**src/rtl/ifetch.sv**
```systemverilog
// ifetch: instruction fetch unit with valid/ready output register, redirect flush,
// halt-on-EBREAK and a sticky misaligned-redirect fault.
module ifetch #(
  parameter logic [31:0] RESET_PC = 32'h0000_0000,
  parameter bit HALT_ON_EBREAK = 1'b1
) (
  input  logic        clk,
  input  logic        rst_n,
  input  logic        fetch_en,
  output logic [31:0] imem_addr,
  input  logic [31:0] imem_data,
  input  logic        redirect_valid,
  input  logic [31:0] redirect_pc,
  output logic        out_valid,
  input  logic        out_ready,
  output logic [31:0] out_instr,
  output logic [31:0] out_pc,
  output logic        halted,
  output logic        fault
);
  typedef enum logic [1:0] {IDLE, RUN, HALTED, FAULT} state_t;
  state_t state, state_d;
  logic [31:0] pc_q, pc_d, instr_d, opc_d;
  logic valid_d, load, ebreak, drained;
  assign load = !out_valid || out_ready;
  assign drained = out_valid && out_ready;
  assign ebreak = HALT_ON_EBREAK && (imem_data == 32'h0010_0073);
  assign imem_addr = pc_q;
  assign halted = state == HALTED;
  assign fault = state == FAULT;
  always_ff @(posedge clk) begin
    if (!rst_n) begin
      state <= IDLE;
      pc_q <= RESET_PC;
      out_valid <= 1'b0;
      out_instr <= '0;
      out_pc <= '0;
    end else begin
      state <= state_d;
      pc_q <= pc_d;
      out_valid <= valid_d;
      out_instr <= instr_d;
      out_pc <= opc_d;
    end
  end
  // Priority: fault absorbs everything, then redirect, then per-state fetch.
  always_comb begin
    state_d = state;
    pc_d = pc_q;
    valid_d = out_valid;
    instr_d = out_instr;
    opc_d = out_pc;
    if (state == FAULT) begin
      valid_d = 1'b0;
    end else if (redirect_valid) begin
      valid_d = 1'b0;
      if (redirect_pc[1:0] == 2'b00) begin
        pc_d = redirect_pc;
        state_d = (state == HALTED) ? RUN : state;
      end else begin
        state_d = FAULT;
      end
    end else if (state == IDLE) begin
      state_d = fetch_en ? RUN : IDLE;
      valid_d = drained ? 1'b0 : out_valid;
    end else if (state == HALTED) begin
      valid_d = drained ? 1'b0 : out_valid;
    end else if (load) begin
      valid_d = fetch_en;
      state_d = !fetch_en ? IDLE : ebreak ? HALTED : RUN;
      if (fetch_en) begin
        instr_d = imem_data;
        opc_d = pc_q;
        pc_d = ebreak ? pc_q : pc_q + 32'd4;
      end
    end
  end
endmodule

```
**config.mk**
```make
export PLATFORM = asap7
export DESIGN_NAME = ifetch
export DESIGN_NICKNAME = d
export VERILOG_FILES = /design/src/rtl/ifetch.sv
export SDC_FILE = /design/constraint.sdc
export NUM_CORES = 1
export LEC_CHECK = 0
export BUFFER_PORTS_ARGS = -buffer_cell BUFx4_ASAP7_75t_R
export CORE_UTILIZATION = 32
export CORNER = BC
export CTS_CLUSTER_DIAMETER = 30
export DETAILED_ROUTE_END_ITERATION = 12
export PLACE_DENSITY = 0.59
export SKIP_LAST_GASP = 1
export SYNTH_ARGS = -nofsm -noshare
export SYNTH_HDL_FRONTEND = slang
export SYNTH_SLANG_ARGS = --single-unit
```
**constraint.sdc**
```tcl
# times in ps, capacitances in fF
create_clock -name clk -period 280 [get_ports clk]
set_input_delay 56 -clock clk [delete_from_list [all_inputs] [get_ports clk]]
set_output_delay 56 -clock clk [all_outputs]
set_load 10 [all_outputs]
```
# Yosys cells after proc, flatten, opt, wreduce, memory -nomap -nowiden
# Cells that the tools add are included.
[totals]
elab_cells = 53
output_inout_bits = 99
register_bits = 99
[op_classes]
reduce_logical = 13
mux = 20
eq_ne = 9
n_addsub = 1
bitwise = 5
[op_table]
columns = ["operator", "count"]
rows = [
  ["$mux 32", 7],
  ["$add 32x3->32 const B", 1],
  ["$eq 32x21->1 const B", 1],
  ["$mux 2", 8],
  ["$reduce_and 7->1", 1],
  ["$ne 2x2->1 const B", 3],
  ["$reduce_and 6->1", 1],
  ["$reduce_bool 3->1", 2],
  ["$mux 1", 5],
  ["$not 1->1", 5],
  ["$eq 2x2->1 const B", 2],
  ["$logic_not 2->1", 2],
  ["$reduce_and 4->1", 1],
  ["$reduce_bool 2->1", 2],
  ["$ne 3x2->1 const B", 1],
  ["$ne 3x3->1 const B", 1],
  ["$reduce_or 3->1", 1],
  ["$ne 2x1->1 const B", 1],
  ["$logic_and 1x1->1", 1],
  ["$logic_not 1->1", 1],
  ["$logic_or 1x1->1", 1],
]

# Depth between registers and ports, before layout
[depth]
depth_word = 7
ltp_mapped = 8

# Worst setup path after synthesis
# Ideal clock, no wire load.
[synth_path]
path_type = "input-to-reg"
startpoint = "input imem_data[31]"
endpoint = "register pc_q[5], in the netlist imem_addr[5]"
required_time_ps = 269.9
cell_stages = 8
path_slack_ps = 32.2
arrival_ps = 237.7
path_buffers = 2
cell_sequence = "OR4x1 > OR5x1 > OR3x1 > OA21x2 > BUFx2 > BUFx4f > AO21x1 > OA211x2"
[synth_between]
elab_chain_cells = 3
[synth_rtl]
columns = ["item", "line_no", "rtl"]
rows = [
  ["start: declaration", "11", "input logic [31:0] imem_data,"],
  ["$eq 32x21->1", "27", "assign ebreak = HALT_ON_EBREAK && (imem_data == 32'h0010_0073);"],
  ["$ne 2x2->1 (no source line)", "-", ""],
  ["$reduce_and 7->1 (no source line)", "-", ""],
  ["end signal: assignment", "40", "pc_q <= pc_d;"],
  ["end: declaration", "23", "logic [31:0] pc_q, pc_d, instr_d, opc_d;"],
]
# Every way passes these cells.
# A chain may end at the register's enable or synchronous reset.

# Final worst setup path
[layout_path]
startpoint = "register out_valid"
endpoint = "register out_pc[22]"
[layout_between]
elab_chain_cells = 3
[layout_rtl]
columns = ["item", "line_no", "rtl"]
rows = [
  ["start: declaration", "14", "output logic out_valid,"],
  ["start signal: assignment", "41", "out_valid <= valid_d;"],
  ["$logic_not 1->1", "25", "assign load = !out_valid || out_ready;"],
  ["$logic_or 1x1->1", "25", ""],
  ["$reduce_and 6->1 (no source line)", "-", ""],
  ["end signal: assignment", "43", "out_pc <= opc_d;"],
  ["end: declaration", "17", "output logic [31:0] out_pc,"],
]
# Every way passes these cells.

==> results.md <==
Run status:
- The run finished with clean final reports.

Place:
- The count of buffers inserted at the top-level ports is 167.
- The placed instances occupy a cell area of 90.1 um^2.
- The global placement routability congestion is 0.541.
- The HPWL after detailed placement is 1320 um.
- Once placement completed, the tool counted placed cells totaling 833.

STA:
- The worst slew slack as a fraction of its limit is 42.7%.
- Summed over all failing endpoints, the final setup total negative slack is 0 ps.
- Setup repair after global routing left no endpoint under its margin.
- The worst setup skew after layout is 3.44 ps.
- The clock period minus final worst setup slack is 254 ps.
- Derived from the worst setup path, the maximum achievable clock frequency is 3940 MHz.
- The setup violation total in the final timing report is 0.
- For the pin with the worst max-slew slack, the measured transition is 183 ps.
- The final hold violation count is 0.
- The max-slew violation count is 0.
- The post-route clock period utilization is 90.7%.

Detailed routing:
- Dividing the detail-routed wire length by the instance count gives 2.10 um.
- The number of iterations in the first detailed-routing pass is 4.
- The number of DRC violations after detailed routing is 0.
- The initial DRC count is 135.
- The final layout contains routed wiring with a total length of 1780 um.
- Using the TritonRoute via totals, the vias-per-cell ratio works out to 6.82.
- In this run the remaining antenna-violating nets after routing total 0.
- The total via count after detailed routing is 5792.

Cells and area:
- The relative area change from synthesis to final layout is 28.9%.
- The ratio of cells with drive above 1 in the final layout is 41.6%.
- The count of filler cells inserted in the layout is 1083.
- The layout net count is 805.
- The number of diodes added for antenna fixing is 0.
- The finished cells cover 91.9 um^2.
- The final instance count without filler cells is 849.

Clock tree:
- The clock edge transition at the registers on the reported setup and hold paths is 22 ps.
- The H-tree was split into 3 levels.
- The maximum count of clock buffers along a single path is 2.
- In this run, CTS created clock tree buffers numbering 9.
- The TritonCTS clock tree is done.
- The number of hold buffers added after CTS is 0.
- The root buffer cell is BUFx4_ASAP7_75t_R.
- In this run, post-CTS repair resized a total of 0 instances.
- The setup fix buffers added after clock tree synthesis is 0.
- Clock tree synthesis found a total of 99 sinks.
- The clock latency reported for the late side of the worst-skew pair is 50 ps.

Hold path:
- The kind of path behind the tightest hold check is input pin to flop.

Die:
- In this run the core area contains 54 standard-cell rows.
- The floorplan step defined a die boundary enclosing 286 um^2.
- The total area inside the core boundary comes to 217 um^2.
- The die span in y is 16.9 um.
- The initial utilization of the core area, before any placement, comes to 32.9%.
- The overall die width is 16.9 um.
- During I/O placement, the number of pins put on the boundary was 168.

Global routing:
- The via count of the first global-routing pass is 5523.
- Global routing consumed, over all layers together, 7.43% of the routing resources.
- The global-route wire length before repair is 2760 um.
- Entering global routing, the biggest net connects 129 pins.
- The remaining global-route overflow is 0.

Pwr:
- The total power consumption of the routed design is 1.21 mW.
- Combinational cells account for 23.8% of the total power.
- The proportion of power drawn by the clock network is 27.7%.
- Cell internal power was estimated by the tool at 0.837 mW.
- Across the VDD grid, the largest voltage drop is 2.54 mV.
- For this design the total switching power over the nets is 0.369 mW.
- Dividing total power by cell area gives a power density of 13100 mW/mm^2.
- Sequential cells burn 48.5% of the power.
- The leakage power total is 59.9 nW.
- In this run switching power makes up 30.6% of total power.

Critical path:
- At the worst endpoint, the required time is 321 ps.
- The critical path in this run is classified as flop to flop.
- The signal on the critical path passes through NOR2x1 > OR5x2 > BUFx24 > NAND2x1 > OA211x2.
- STA classifies the critical path startpoint as a flop.
- STA classifies the critical path endpoint as a flop.
- The delay of the slowest critical-path stage is 47 ps.
- Along the worst path, the maximum fanout reaches 128.
- The count of buffering cells on the critical path with inverters included is 1.
- Among cell families on the critical path, the largest total delay comes from simple AND/OR/NAND/NOR gates.
- Among all stages on the critical path, the largest delay is contributed by OR5x2_ASAP7_75t_R.
- Data arrives at the worst endpoint at 295 ps.

Logic synthesis:
- The total standard cell area after synthesis is 71.3 um^2.
- Averaged over all synthesized cells, the footprint is 0.122 um^2.
- The sequential cell area fraction in the yosys report is 40.5%.
- The post-synthesis instance total is 586.
- The post-synthesis net count is 655.
- The share of synthesized flip-flops with an asynchronous set or reset is 0%.
- The area fraction of the dominant cell type after synthesis is 40.5%.
- The cell type with the highest aggregate area in the netlist is DFFHQNx1_ASAP7_75t_R.
- The number of unique standard cell types used by synthesis is 29.
- The synthesized design contains 99 register bits.
- By area the synthesized netlist is led by DFFHQNx1_ASAP7_75t_R, OA211x2_ASAP7_75t_R, NAND2x1_ASAP7_75t_R.
- For this run, the number of Yosys warnings is 1.
- Among all flip-flop cells after synthesis, the most frequent one is DFFHQNx1_ASAP7_75t_R.
- After synthesis, the most frequently instantiated cells are INVx1_ASAP7_75t_R, DFFHQNx1_ASAP7_75t_R, NAND2x1_ASAP7_75t_R.
- The most common cell in the synthesized netlist is INVx1_ASAP7_75t_R.

Run:
- Across the run, the number of max-cap violations was 0.
[worst reg2reg max path: cells and delay by family (launching register included)]
family / cells / stage delay [ps]
and+or+nand+nor: 3 / 148
DFF: 1 / 47
buffers and inverters: 1 / 28
AOI/OAI and AO/OA: 1 / 23
[worst paths after layout]
path | startpoint | endpoint | slack [ps] | cells after the start
worst min register to register | imem_addr[0] | imem_addr[0] | 37 | 1
worst max register to register | out_valid | out_pc[22] | 26 | 5
worst max-delay path | out_valid | out_pc[22] | 26 | 5
worst min-delay path | imem_data[2] | out_instr[2] | 30 | 2
[state kept, by name, indices dropped and copies added, names as in the netlist]
| signal | flops |
|---|---|
| out_pc | 32 |
| imem_addr | 32 |
| state | 2 |
| out_valid | 1 |
| out_instr | 32 |
[through the flow]
| step | setup WS (ps) | hold slack [ps] | utilization (%) |
|---|---|---|---|
| floorplan | 32.2 | 35.7 | - |
| global placement | 8.21 | 37.4 | 41.6 |
| detailed placement | 6.13 | 36.9 | 41.6 |
| CTS | 30.5 | 27.8 | 42.5 |
| global route | 22.8 | 25.4 | 42.5 |
| finish | 26.1 | 30.3 | 42.5 |
[cells in the final DEF (no fill, tap or decap), types with 3 or more instances in the layout]
cell and n:
BUFx4_ASAP7_75t_R 176, INVx1_ASAP7_75t_R 111, DFFHQNx1_ASAP7_75t_R 99, NAND2x1_ASAP7_75t_R 76
OA211x2_ASAP7_75t_R 74, AO21x1_ASAP7_75t_R 29, OR4x1_ASAP7_75t_R 22, AO32x1_ASAP7_75t_R 20
AND2x2_ASAP7_75t_R 15, OAI21x1_ASAP7_75t_R 15, NOR2x1_ASAP7_75t_R 14, OR3x1_ASAP7_75t_R 13
BUFx3_ASAP7_75t_R 11, OR5x1_ASAP7_75t_R 10, OR2x2_ASAP7_75t_R 9, AOI21x1_ASAP7_75t_R 8
OA21x2_ASAP7_75t_R 7, AND3x1_ASAP7_75t_R 4, AND5x1_ASAP7_75t_R 3, AOI221x1_ASAP7_75t_R 3
INVx3_ASAP7_75t_R 3, BUFx6f_ASAP7_75t_R 3
[area by class of cell]
type | instances | area (um^2) | share of cell area (%)
inverter | 111 | 4.86 | 5.28
tap | 108 | 3.15 | 3.43
clock buffer | 13 | 1.62 | 1.76
multi-input combinational | 333 | 34.3 | 37.3
sequential | 99 | 28.9 | 31.4
timing repair buffer | 182 | 18.9 | 20.5
clock inverter | 3 | 0.219 | 0.238
[per-layer routing]
metal / up-vias / wire length [um] / GRT usage, %
M1: 2305 / - / -
M2: 3048 / 723 / 17.7
M3: 342 / 805 / 13.6
M4: 97 / 161 / 2.03
M5: 0 / 93 / 3.13
M6: 0 / 0 / 0
M7: - / 0 / 0
[power by group through the flow]
stage / Clock (mW) / Sequential (mW) / Combinational (mW)
2_1_floorplan: 0 / 0.603 / 0.196
3_3_place_gp: 0 / 0.606 / 0.285
6_report: 0.334 / 0.585 / 0.287
5_1_grt: 0.356 / 0.586 / 0.298
4_1_cts: 0.340 / 0.585 / 0.287
3_5_place_dp: 0 / 0.607 / 0.286
[cell families (layout without fill, tap and decap cells)]
group | count (synthesis) | count (layout) | synth area share (%)
flip-flops | 99 | 99 | 40.5
AO/OA/AOI/OAI | 161 | 161 | 25.7
buffers and inverters | 154 | 309 | 11.4
AND/OR/NAND/NOR | 171 | 171 | 22.2
XOR/XNOR | 1 | 1 | 0.225
No activity file was read; power rests on OpenSTA's default activity.
